## src/rtl/alu_dispatch_pkg.sv

```systemverilog
// Shared definitions for the ALU issue controller and the ALU itself:
// opcode map, flag bit positions and dispatcher state encodings.
package alu_dispatch_pkg;

    localparam logic [5:0] OP_ADD = 6'h00;
    localparam logic [5:0] OP_SUB = 6'h01;
    localparam logic [5:0] OP_MUL = 6'h02;
    localparam logic [5:0] OP_DIV = 6'h03;
    localparam logic [5:0] OP_MOD = 6'h04;
    localparam logic [5:0] OP_AND = 6'h05;
    localparam logic [5:0] OP_OR  = 6'h06;
    localparam logic [5:0] OP_XOR = 6'h07;
    localparam logic [5:0] OP_NOT = 6'h08;
    localparam logic [5:0] OP_CMP = 6'h09;
    localparam logic [5:0] OP_LSL = 6'h0A;
    localparam logic [5:0] OP_RSR = 6'h0B;
    localparam logic [5:0] OP_LAST = OP_RSR;

    // Bit positions inside the {V,C,N,Z} flag register
    localparam int FL_Z = 0;
    localparam int FL_N = 1;
    localparam int FL_C = 2;
    localparam int FL_V = 3;

    localparam logic [1:0] ST_IDLE = 2'd0;
    localparam logic [1:0] ST_BUSY = 2'd1;
    localparam logic [1:0] ST_RESP = 2'd2;

endpackage

```

## src/rtl/alu_timeout_ctr.sv

```systemverilog
// 8-bit BUSY-cycle counter; expired_o flags the last permitted cycle so the
// dispatcher leaves BUSY exactly TIMEOUT cycles after entering it.
module alu_timeout_ctr #(
    parameter int TIMEOUT = 15
) (
    input  logic clk,
    input  logic rst_b,
    input  logic clr_i,
    input  logic en_i,
    output logic expired_o
);

    logic [7:0] cnt_q;
    logic [7:0] cnt_d;

    // Next count: clear wins over enable
    always_comb begin
        cnt_d = cnt_q;
        if (clr_i) begin
            cnt_d = 8'd0;
        end else if (en_i) begin
            cnt_d = cnt_q + 8'd1;
        end else begin
            cnt_d = cnt_q;
        end
    end

    // Counter register
    always_ff @(posedge clk or negedge rst_b) begin
        if (!rst_b) begin
            cnt_q <= 8'd0;
        end else begin
            cnt_q <= cnt_d;
        end
    end

    assign expired_o = (cnt_q == 8'(TIMEOUT - 1));

endmodule

```

## src/rtl/alu_dispatch.sv

```systemverilog
// Issue controller in front of the 16-bit ALU: accepts one operation per
// handshake, waits for done under a timeout, and returns a registered response.
module alu_dispatch
    import alu_dispatch_pkg::*;
#(
    parameter int DATA_W  = 16,
    parameter int OP_W    = 6,
    parameter int TIMEOUT = 15
) (
    input  logic              clk,
    input  logic              rst_b,
    input  logic              in_valid,
    output logic              in_ready,
    input  logic [OP_W-1:0]   in_opcode,
    input  logic [DATA_W-1:0] in_term1,
    input  logic [DATA_W-1:0] in_term2,
    output logic              alu_enable,
    output logic [OP_W-1:0]   alu_opcode,
    output logic [DATA_W-1:0] alu_term1,
    output logic [DATA_W-1:0] alu_term2,
    input  logic [DATA_W-1:0] alu_result,
    input  logic              alu_fl_zero,
    input  logic              alu_fl_negative,
    input  logic              alu_fl_carry,
    input  logic              alu_fl_overflow,
    input  logic              alu_done,
    output logic              out_valid,
    input  logic              out_ready,
    output logic [DATA_W-1:0] out_result,
    output logic              out_wb,
    output logic              out_error,
    output logic [3:0]        flags
);

    logic [1:0]        state_q,  state_d;
    logic [OP_W-1:0]   opcode_q, opcode_d;
    logic [DATA_W-1:0] term1_q,  term1_d;
    logic [DATA_W-1:0] term2_q,  term2_d;
    logic [DATA_W-1:0] result_q, result_d;
    logic              wb_q,     wb_d;
    logic              error_q,  error_d;
    logic [3:0]        flags_q,  flags_d;
    logic              accept_s;
    logic              reject_s;
    logic              expired_s;

    assign accept_s = (state_q == ST_IDLE) && in_valid;
    // Illegal opcodes and zero divisors never reach the ALU
    assign reject_s = (in_opcode > OP_W'(OP_LAST)) ||
                      (((in_opcode == OP_W'(OP_DIV)) || (in_opcode == OP_W'(OP_MOD))) &&
                       (in_term2 == {DATA_W{1'b0}}));

    alu_timeout_ctr #(
        .TIMEOUT (TIMEOUT)
    ) u_timeout_ctr (
        .clk       (clk),
        .rst_b     (rst_b),
        .clr_i     (accept_s),
        .en_i      (state_q == ST_BUSY),
        .expired_o (expired_s)
    );

    // Next-state and response logic
    always_comb begin
        state_d  = state_q;
        opcode_d = opcode_q;
        term1_d  = term1_q;
        term2_d  = term2_q;
        result_d = result_q;
        wb_d     = wb_q;
        error_d  = error_q;
        flags_d  = flags_q;
        case (state_q)
            ST_IDLE: begin
                if (in_valid) begin
                    opcode_d = in_opcode;
                    term1_d  = in_term1;
                    term2_d  = in_term2;
                    if (reject_s) begin
                        result_d = {DATA_W{1'b0}};
                        wb_d     = 1'b0;
                        error_d  = 1'b1;
                        state_d  = ST_RESP;
                    end else begin
                        state_d  = ST_BUSY;
                    end
                end else begin
                    state_d = ST_IDLE;
                end
            end
            ST_BUSY: begin
                // done in the last counted cycle beats the timeout
                if (alu_done) begin
                    result_d       = alu_result;
                    flags_d[FL_Z]  = alu_fl_zero;
                    flags_d[FL_N]  = alu_fl_negative;
                    flags_d[FL_C]  = alu_fl_carry;
                    flags_d[FL_V]  = alu_fl_overflow;
                    error_d        = 1'b0;
                    wb_d           = (opcode_q != OP_W'(OP_CMP));
                    state_d        = ST_RESP;
                end else if (expired_s) begin
                    result_d = {DATA_W{1'b0}};
                    wb_d     = 1'b0;
                    error_d  = 1'b1;
                    state_d  = ST_RESP;
                end else begin
                    state_d = ST_BUSY;
                end
            end
            ST_RESP: begin
                if (out_ready) begin
                    state_d = ST_IDLE;
                end else begin
                    state_d = ST_RESP;
                end
            end
            default: begin
                state_d = ST_IDLE;
            end
        endcase
    end

    // State and datapath registers
    always_ff @(posedge clk or negedge rst_b) begin
        if (!rst_b) begin
            state_q  <= ST_IDLE;
            opcode_q <= {OP_W{1'b0}};
            term1_q  <= {DATA_W{1'b0}};
            term2_q  <= {DATA_W{1'b0}};
            result_q <= {DATA_W{1'b0}};
            wb_q     <= 1'b0;
            error_q  <= 1'b0;
            flags_q  <= 4'b0000;
        end else begin
            state_q  <= state_d;
            opcode_q <= opcode_d;
            term1_q  <= term1_d;
            term2_q  <= term2_d;
            result_q <= result_d;
            wb_q     <= wb_d;
            error_q  <= error_d;
            flags_q  <= flags_d;
        end
    end

    assign in_ready   = (state_q == ST_IDLE);
    assign alu_enable = (state_q == ST_BUSY);
    assign out_valid  = (state_q == ST_RESP);
    assign alu_opcode = opcode_q;
    assign alu_term1  = term1_q;
    assign alu_term2  = term2_q;
    assign out_result = result_q;
    assign out_wb     = wb_q;
    assign out_error  = error_q;
    assign flags      = flags_q;

endmodule

```

## config.mk

```make
export PLATFORM = ihp-sg13g2
export DESIGN_NAME = alu_dispatch
export DESIGN_NICKNAME = d
export VERILOG_FILES = /design/src/rtl/alu_dispatch_pkg.sv /design/src/rtl/alu_timeout_ctr.sv /design/src/rtl/alu_dispatch.sv
export SDC_FILE = /design/constraint.sdc
export NUM_CORES = 1
export LEC_CHECK = 0
export BUFFER_PORTS_ARGS = -buffer_cell sg13g2_buf_2
export CAP_MARGIN = 20
export CORE_MARGIN = 24
export CORE_UTILIZATION = 53
export DETAILED_ROUTE_END_ITERATION = 12
export PLACE_DENSITY = 0.95
export SLEW_MARGIN = 20
export SYNTH_ARGS = -nofsm -noshare
export SYNTH_HDL_FRONTEND = slang
export SYNTH_SLANG_ARGS = --single-unit
```

## constraint.sdc

```tcl
create_clock -name clk -period 2.9 [get_ports clk]
set_input_delay 0 -clock clk [delete_from_list [all_inputs] [get_ports clk]]
set_output_delay 0 -clock clk [all_outputs]
set_load 0.02 [all_outputs]
```

==> results of run 1 <==
-- what timing repair did --
item	in CTS	in global routing
setup endpoints to repair	0	0
hold buffers	62	0
endpoints found under the hold margin	67	0
setup buffers	0	0
-- cells by family after synthesis --
logic type,after synthesis
flip-flops,70
AND/OR/NAND/NOR,62
multiplexers,42
AO/OA/AOI/OAI,24
buffers and inverters,14
XOR/XNOR,6
-- final cells by class --
| class | instances | area (um^2) |
|---|---|---|
| flip-flops and latches | 70 | 3430 |
| repair buffers | 209 | 2310 |
| multi-input cells | 134 | 1720 |
| fillers | 253 | 1510 |
| clock buffers | 17 | 392 |
| clock inverters | 10 | 54.4 |
| inverters | 4 | 21.8 |
-- final timing paths --
| path | from | to | slack, ns | depth (start not counted) |
|---|---|---|---|---|
| worst max register to register | state_q[1]$_DFF_PN0_ | alu_opcode[2]$_DFFE_PN0P_ | 1.44 | 6 |
| worst max-delay path | state_q[1]$_DFF_PN0_ | alu_opcode[2]$_DFFE_PN0P_ | 1.44 | 6 |
| worst min register to register | u_timeout_ctr.cnt_q[7]$_DFFE_PN0P_ | u_timeout_ctr.cnt_q[7]$_DFFE_PN0P_ | 0.29 | 1 |
| min in group asynchronous | rst_b | out_result[2]$_DFFE_PN0P_ | 0.23 | 2 |
| max in group asynchronous | rst_b | flags[0]$_DFFE_PN0P_ | 1.68 | 6 |
| worst min-delay path | out_ready | state_q[1]$_DFF_PN0_ | 0.21 | 3 |
-- metal layers --
layer	share of wire, %	vias up	wire, um
Metal5	0	-	0
Metal4	8.1	0	1370
Metal3	39	197	6590
Metal2	53	1347	8840
Metal1	-	1263	-
-- power by group --
| part | internal (W) | switching (W) |
|---|---|---|
| combinational | 0.000337 | 0.000361 |
| sequential | 0.00162 | 0.000112 |
| clock | 0.000426 | 0.000276 |
| total | 0.00239 | 0.000749 |
-- sequential cells by signal (all words and copies together) (netlist names) --
| name | cells |
|---|---|
| u_timeout_ctr.cnt_q | 8 |
| alu_term2 | 16 |
| out_result | 16 |
| flags | 4 |
| alu_term1 | 16 |
| out_wb | 1 |
| state_q | 2 |
| out_error | 1 |
| alu_opcode | 6 |
-- tightest hold or removal path, delay by kind of cell --
family / cells / cell delay, ns
buffers and inverters: 2 / 0.43
AO/OA/AOI/OAI: 1 / 0.08
-- cells in the final DEF (no fill, tap or decap) --
cell type / instances
nand3b_1: 1
and2_1: 20
nor2b_2: 2
dlygate4sd3_1: 62
or2_1: 4
a22oi_1: 1
a221oi_1: 1
a21oi_1: 1
nor2_2: 1
nor2_1: 10
nor4_1: 6
buf_2: 125
nand2_1: 6
dfrbpq_1: 70
xnor2_1: 4
xor2_1: 2
a21o_1: 18
buf_4: 1
nand3_1: 6
buf_8: 16
buf_1: 22
inv_1: 14
nand2b_1: 1
nor4_2: 2
mux2_1: 42
nor3_1: 3
o21ai_1: 3
-- stage by stage --
step                std cells  util, %  setup WS, ns  hold WS [ns]  area [um^2]
global placement          355     68.5          1.62         0.176         6470
global route              444     84.0          1.36         0.192         7930
CTS                       444     84.0          1.51         0.196         7930
finish                    444     84.0          1.44         0.215         7930
detailed placement        355     68.5          1.55         0.170         6470
floorplan                 218        -          1.78        0.0815         5280
==> key figures, run 1 <==
Run status
  – Status: finished with violations
  – Violated checks: max-fanout violations

GRT
  – Largest net degree at the start of global routing: 17
  – Top Usage Layer GRT: Metal2
  – Vias in the first global route: 2889
  – Metal3 Use GR: 14.7%
  – Grt ovf: 0
  – All-Layer GR Usage: 10.7%
  – Metal2 usage: 28.8%
  – Initial antenna violation count: 0
  – Global-route wire length before repair: about 24 mm
  – Metal4 Usage GRT: less than 1%

Floorplan
  – Die Y-Extent: approximately 150 um
  – Die Wd: 148 um
  – I/O pins: 126
  – Initial Util: 56.0%
  – Floorplan core area: 0.00943 mm^2
  – Row cnt: 25
  – Well Taps: 0
  – Die footprint: 0.0219 mm^2

Setup path
  – Critical Path AT: 1.67 ns
  – Crit start category: flip-flop
  – CP delay by family, top: buffers and inverters
  – CP Buf/Inv Count: 3
  – CP Max Fanout: 8
  – WS Path Type: reg -> reg
  – Top cell by count, worst path: buf_1
  – Crit path capture type: flip-flop
  – Delay of the slowest critical-path stage: 0.28 ns
  – Slowest-stage cell, CP: buf_1
  – Crit-path cells: nor2_2, nand2_1, buf_1, buf_1, buf_1, mux2_1
  – Critical Path RT: between 3 and 4 ns

Worst hold path
  – Hold WC Path Type: in -> reg

Clock tree
  – Clk sinks: 70
  – Latest clock arrival within the worst-skew pair: approximately 0.33 ns
  – CTS buffer count: 17
  – CTS tree: done
  – Reg clk slew, reported paths: 0.03 ns
  – Max H-tree Level: 4
  – Root buf cell: buf_4
  – Post-CTS Resized: 0
  – Clock Path Buffers: 2

Power and ir drop
  – Peak VDD IR: 3.52 mV
  – Leak: approximately 190 nW
  – Tot Pwr: 0.00314 W
  – Power Density: between 300 and 400 mW/mm^2

Timing
  – Post-route setup TNS: 0 ns
  – Least-Margin Pin Slew: 0.298 ns
  – Max-fanout violation count: 1
  – Hold Vio Cnt, Final: 0
  – Crit share post-route: 50.4%
  – Max Clk Rate: ~0.7 GHz
  – RSZ-0062 raised after global routing: false
  – Pins Over Slew Limit: 0
  – Tmin final: 1.46 ns
  – Setup violators final: 0
  – Skew final: 0.00495 ns
  – Relative slew slack: 88.1%

Yosys
  – Netlist cell types: 25
  – Area leader, netlist: dfrbpq_1
  – XOR/XNOR Fraction of Synth Area: 1.65%
  – Area fraction in compound gates after synthesis: under 10%
  – Sequential cell area fraction in the yosys report: 64.9%
  – Syn. warnings: 1
  – Largest cells by area after synthesis: dfrbpq_1 65%, mux2_1 14%, a21o_1 4.3%
  – Simple-Gate Fraction of Synth Area: between 10% and 20%
  – Most frequent cell after synthesis: dfrbpq_1
  – Main combinational cell family by area after synthesis: multiplexers
  – Mapped Area: 0.00528 mm^2
  – Mux cell area share after synthesis: ~14%
  – Synth top cells by count: 70 x dfrbpq_1, 42 x mux2_1, 20 x and2_1, 18 x a21o_1, 10 x nor2_1
  – Synth top area share: 64.9%
  – Ys flop type: dfrbpq_1
  – Synthesized netlist cell count: 218
  – Synthesized area per cell: ~24 um^2
  – Flops & latches, synth: 70
  – Syn nets: about 280

Cells and area
  – Final #Nets: 499
  – Antenna cells: 0
  – Layout area overhead: 50.0%
  – Fraction of layout cells with a size suffix above 1: 33.1%

Flow run
  – Max-cap violations: 0

Routing
  – 1st-iter DRT viols: between 200 and 300
  – Via count: roughly 2800
  – Vias per inst: between 6 and 7
  – Number of remaining DRC errors: 0
  – Remaining antenna violation count: 0
  – Average wire per standard cell: about 38 um
  – Pre-antenna DRT Iters: 5
  – Final wirelength: 16.8 mm

Placement
  – Dpl hpwl: slightly below 10 mm
  – Buffers on Ports: between 100 and 150
  – GP Congestion: 0.565
Note: power is estimated with default switching activity, not from simulation.
==> inputs of run 2 (changes only) <==
CORE_UTILIZATION = 44   (was 53)
PLACE_DENSITY = 0.88   (was 0.95)
clock period = 1.25 ns   (was 2.9 ns; I/O delays follow)
==> run 2 against run 1 <==
Effect of this change: the flow still finishes with violations (max-fanout violations); worst hold slack worse by 0.16 ns; non-clock buffer count up 4; flip-flop and latch count unchanged; sequential share of layout area down 0.23 points; final area up 0.53%; maximum frequency up 22%.
==> key figures, run 2 (synthesis results as in run 1) <==
Run status
  – Status: finished with violations
  – Violated checks: max-fanout violations

GRT
  – Largest net degree at the start of global routing: 17
  – Initial antenna violation count: 0
  – Global-route wire length before repair: 20.4 mm
  – All-Layer GR Usage: 7.82%
  – Grt ovf: 0
  – Vias in the first global route: 2592

Setup path
  – CP Buf/Inv Count: 2
  – Launch point of the critical path: state_q[1]$_DFF_PN0_
  – Crit start category: flip-flop
  – Worst R2R Start: state_q[1]$_DFF_PN0_
  – RR Endpoint: alu_term2[13]$_DFFE_PN0P_
  – Critical Path AT: 1.41 ns
  – Delay of the slowest critical-path stage: 0.25 ns
  – WS Path Type: reg -> reg
  – R2R depth: 5
  – Crit path capture type: flip-flop
  – CP Max Fanout: 8
  – R2R setup slack: between 0.05 and 0.06 ns
  – CP delay by family, top: buffers and inverters
  – Top cell by count, worst path: buf_1
  – Slowest-stage cell, CP: buf_1
  – Worst path depth: 5
  – Worst setup path end: alu_term2[13]$_DFFE_PN0P_
  – Critical Path RT: 1.46 ns
  – Crit-path cells: nor2_2, nand2_1, buf_1, buf_1, mux2_1

Routing
  – Vias per inst: 5.53
  – Final wirelength: 14.1 mm
  – DR WL Metal3: 5.16 mm
  – Number of remaining DRC errors: 0
  – 1st-iter DRT viols: 152
  – DR WL Metal4: 849 um
  – Average wire per standard cell: 31.6 um
  – Remaining antenna violation count: 0
  – Pre-antenna DRT Iters: 4
  – WL Metal2: 8.13 mm
  – Top routing layer used: Metal4
  – Via count: 2477

Cells and area
  – Fin util: 68.8%
  – Fraction of layout cells with a size suffix above 1: 34.2%
  – Commonest non-fill, non-tap cells in the layout: 129 x buf_2, 70 x dfrbpq_1, 61 x dlygate4sd3_1
  – Final #Nets: 503
  – Antenna cells: 0
  – Commonest non-fill, non-tap cell in the layout: buf_2
  – Layout area overhead: 50.8%
  – Fillers: approximately 520

Timing
  – Crit share post-route: 95.9%
  – Pins Over Slew Limit: 0
  – Max Clk Rate: ~0.83 GHz
  – RSZ-0062 raised after global routing: true
  – Least-Margin Pin Slew: between 0.2 and 0.25 ns
  – Max-fanout violation count: 1
  – Worst setup margin: 0.0512 ns
  – Setup violators final: 0
  – Relative slew slack: 91.1%
  – Hold Vio Cnt, Final: 0
  – Tmin final: ~1.2 ns
  – Skew final: 0.00623 ns

Clock tree
  – CTS tree: done
  – Post-CTS Setup Repair Bufs: 0
  – Reg clk slew, reported paths: 0.03 ns
  – CTS buffer count: 17
  – Max H-tree Level: 4
  – Clk sinks: 70
  – Clock Path Buffers: 2
  – Latest clock arrival within the worst-skew pair: 0.33 ns
  – Root buf cell: buf_4

Floorplan
  – Floorplan core area: approximately 0.012 mm^2
  – Initial Util: 45.6%
  – Well Taps: 0
  – I/O pins: 126
  – Die Wd: 158 um
  – Die Y-Extent: 158 um
  – Row cnt: 28
  – Die footprint: between 0.02 and 0.025 mm^2

Placement
  – Pre-CTS WS: between 0.05 and 0.06 ns
  – Buffers on Ports: 125
  – GP Congestion: 0.563
  – Dpl hpwl: between 10 and 15 mm

Flow run
  – Max-cap violations: 0

Power and ir drop
  – Peak VDD IR: 11.5 mV
  – Power Density: 898 mW/mm^2
  – Leak: 301 nW

Worst hold path
  – Hold WC Path Type: in -> reg
  – Worst hold path cell count: 4
-- run 2: changes by cell type in the layout (fill, tap and decap cells not counted) --
cell / before / now
buf_1: 22 / 21
buf_4: 1 / 3
buf_2: 125 / 129
dlygate4sd3_1: 62 / 61
-- run 2: through the flow --
stage	power, W	hold slack, ns	instances	TNS [ns]	instance area, um^2
floorplan	0.00475	0.0815	218	0	5280
global placement	0.00540	0.160	360	0	6520
detailed placement	0.00545	0.149	360	0	6520
CTS	0.00717	0.0325	448	0	7960
global route	0.00744	0.0407	448	-0.0240	7970
finish	0.00715	0.0502	448	0	7970
-- run 2: layer usage --
metal | GRT usage [%] | vias up
Metal5 | 0 | -
Metal2 | 22.0 | 1129
Metal1 | - | 1265
Metal3 | 10.2 | 83
Metal4 | 0.558 | 0
-- run 2: timing repair --
item / 4_1_cts / 5_1_grt
hold endpoints to repair: 64 / 0
endpoints found under the setup margin: 0 / 24
hold buffers: 61 / 0
resized for setup: 0 / 3
-- run 2: power breakdown --
| group | switching [W] | internal, W |
|---|---|---|
| sequential | 0.000218 | 0.00377 |
| clock | 0.000613 | 0.000987 |
| combinational | 0.000776 | 0.000791 |
-- run 2: worst min-delay path by stage --
stage                   start  slack, ns                            endpoint
floorplan           out_ready       0.08                state_q[1]$_DFF_PN0_
global placement    out_ready       0.16                state_q[1]$_DFF_PN0_
detailed placement  out_ready       0.15                state_q[1]$_DFF_PN0_
CTS                  in_valid       0.03  u_timeout_ctr.cnt_q[2]$_DFFE_PN0P_
global route         in_valid       0.04  u_timeout_ctr.cnt_q[0]$_DFFE_PN0P_
finish               in_valid       0.05  u_timeout_ctr.cnt_q[0]$_DFFE_PN0P_
-- run 2: worst reg2reg max path, stage by stage (launching register included) --
cell      delay [ns]
dfrbpq_1        0.24
nor2_2          0.08
nand2_1         0.08
buf_1           0.21
buf_1           0.25
mux2_1          0.22
-- run 2: area by class of cell --
cell class	instances	area, um^2	share of cell area [%]
sequential	70	3430	43.0
timing repair buffer	213	2350	29.5
multi-input combinational	134	1720	21.6
clock buffer	17	392	4.92
clock inverter	10	54.4	0.683
inverter	4	21.8	0.273
==> inputs of run 3 (changes only) <==
CORE_UTILIZATION = 40   (was 44)
PLACE_DENSITY = 0.82   (was 0.88)
==> run 3 against run 2 <==
Effect of this change: the run still ends with max-fanout violations unresolved; critical path type unchanged; maximum frequency grew 3.0%; count of clock-buffer cells in the layout stayed put; combinational power about the same; sequential power is essentially flat; utilization decreased by 5.1 points; via count down 3.2%; global-route usage decreased by 0.86 points; setup slack improved by 0.035 ns; flip-flop and latch count stayed put; power hardly changed; wire length is 5.7% lower; largest power group unchanged.
==> key figures, run 3 (synthesis results as in run 1) <==
Run status
  – Status: finished with violations
  – Violated checks: max-fanout violations

Timing
  – Post-route setup TNS: 0 ns
  – Max Clk Rate: approximately 0.86 GHz
  – Pins Over Slew Limit: 0
  – Tmin final: 1.16 ns
  – Least-Margin Pin Slew: 0.233 ns
  – Max-fanout violation count: 1
  – Crit share post-route: 93.1%
  – Worst setup margin: 0.0858 ns
  – Relative slew slack: 90.7%
  – RSZ-0062 raised after global routing: false
  – Setup violators final: 0
  – Hold Vio Cnt, Final: 0
  – Skew final: around 0.0056 ns

Placement
  – Dpl hpwl: roughly 10 mm
  – Cell Area, Placed: 0.00653 mm^2
  – Buffers on Ports: 125
  – Pre-CTS WS: 0.0961 ns
  – Number of cells after detailed placement: 360
  – GP Congestion: between 0.5 and 0.6

Setup path
  – Launch point of the critical path: u_timeout_ctr.cnt_q[1]$_DFFE_PN0P_
  – Critical Path RT: 1.47 ns
  – Delay of the slowest critical-path stage: 0.23 ns
  – WS Path Type: reg -> reg
  – Crit-path cells: nand2_1, nor4_2, a221oi_1, nor2b_2, buf_4, buf_1, a21o_1
  – Worst R2R Start: u_timeout_ctr.cnt_q[1]$_DFFE_PN0P_
  – Critical Path AT: 1.38 ns
  – Slowest-stage cell, CP: dfrbpq_1
  – CP Max Fanout: 5
  – Crit path capture type: flip-flop
  – Crit start category: flip-flop

Floorplan
  – I/O pins: 126
  – Row cnt: 29
  – Initial Util: between 40 and 50%
  – Well Taps: 0
  – Die Wd: 163 um
  – Die Y-Extent: 163 um
  – Floorplan core area: 0.0126 mm^2
  – Die footprint: 0.0265 mm^2

GRT
  – Vias in the first global route: 2619
  – Initial antenna violation count: 0
  – All-Layer GR Usage: ~7.0%
  – Global-route wire length before repair: 19.8 mm
  – Largest net degree at the start of global routing: 17
  – Grt ovf: 0

Cells and area
  – Design area: 0.00801 mm^2
  – Post-route insts no fill: 452
  – Antenna cells: 0
  – Final #Nets: 507
  – Layout area overhead: 51.6%
  – Commonest non-fill, non-tap cells in the layout: 129 x buf_2, 70 x dfrbpq_1, 61 x dlygate4sd3_1
  – Fraction of layout cells with a size suffix above 1: 34.1%
  – Fin util: 63.7%
  – Commonest non-fill, non-tap cell in the layout: buf_2

Power and ir drop
  – Leak: 362 nW
  – Peak VDD IR: 11.3 mV
  – Power Density: 892 mW/mm^2

Routing
  – 1st-iter DRT viols: 141
  – Vias per inst: around 5.3
  – Average wire per standard cell: 29.5 um
  – DR WL Metal3: 5.12 mm
  – Final wirelength: 13.3 mm
  – Number of remaining DRC errors: 0
  – WL Metal2: 8.05 mm
  – Remaining antenna violation count: 0
  – Via count: around 2400
  – Top routing layer used: Metal5
  – Pre-antenna DRT Iters: 4
  – DR WL Metal4: 169 um

Clock tree
  – Reg clk slew, reported paths: 0.03 ns
  – Clock Path Buffers: 2
  – Max H-tree Level: 4
  – Latest clock arrival within the worst-skew pair: 0.33 ns
  – Clk sinks: 70
  – CTS tree: done
  – Root buf cell: buf_4
  – CTS buffer count: 17
  – Post-CTS Resized: 0

Worst hold path
  – Hold WC Path Type: in -> reg
  – Hold Path Origin: in_valid

Flow run
  – Max-cap violations: 0
run 3: power by group:
group          internal, W  switching (W)
combinational     0.000810       0.000767
sequential         0.00377       0.000208
clock             0.000987       0.000609
total              0.00556        0.00158
run 3: repair_timing:
item                                    CTS  global route
endpoints found under the setup margin    0             2
setup buffers                             0             4
hold endpoints to repair                 63             0
hold buffers                             61             0
run 3: final cells by class:
class	count	area [um^2]
Fill cell	579	4560
Sequential cell	70	3430
Timing Repair Buffer	217	2390
Multi-Input combinational cell	134	1720
Clock buffer	17	392
Clock inverter	10	54.4
Inverter	4	21.8
run 3: worst paths after layout:
check                                                      to  slack, ns  depth (start not counted)
max in group asynchronous           out_result[7]$_DFFE_PN0P_       0.48                          4
setup / recovery                   out_result[11]$_DFFE_PN0P_       0.09                          7
min in group asynchronous           alu_term2[14]$_DFFE_PN0P_       0.27                          2
hold reg to reg                         out_error$_DFFE_PN0P_       0.29                          2
hold / removal             u_timeout_ctr.cnt_q[7]$_DFFE_PN0P_       0.03                          5
setup reg to reg                   out_result[11]$_DFFE_PN0P_       0.09                          7
run 3: routing by layer:
layer	GRT usage, %	vias to the layer above
Metal2	19.1	1084
Metal3	9.83	38
Metal4	0	2
Metal1	-	1273
Metal5	0	-
run 3: worst max-delay path: cells and delay by family, from the launching register on:
kind	cells	cell delay (ns)
DFF	1	0.23
and+or+nand+nor	3	0.42
buffers and inverters	2	0.16
AOI/OAI and AO/OA	2	0.24
run 3: per-stage QoR:
step	hold WS [ns]	power, W
6_report	0.0291	0.00715
5_1_grt	0.0449	0.00745
4_1_cts	0.0193	0.00717
3_5_place_dp	0.160	0.00545
3_3_place_gp	0.153	0.00541
2_1_floorplan	0.0815	0.00475
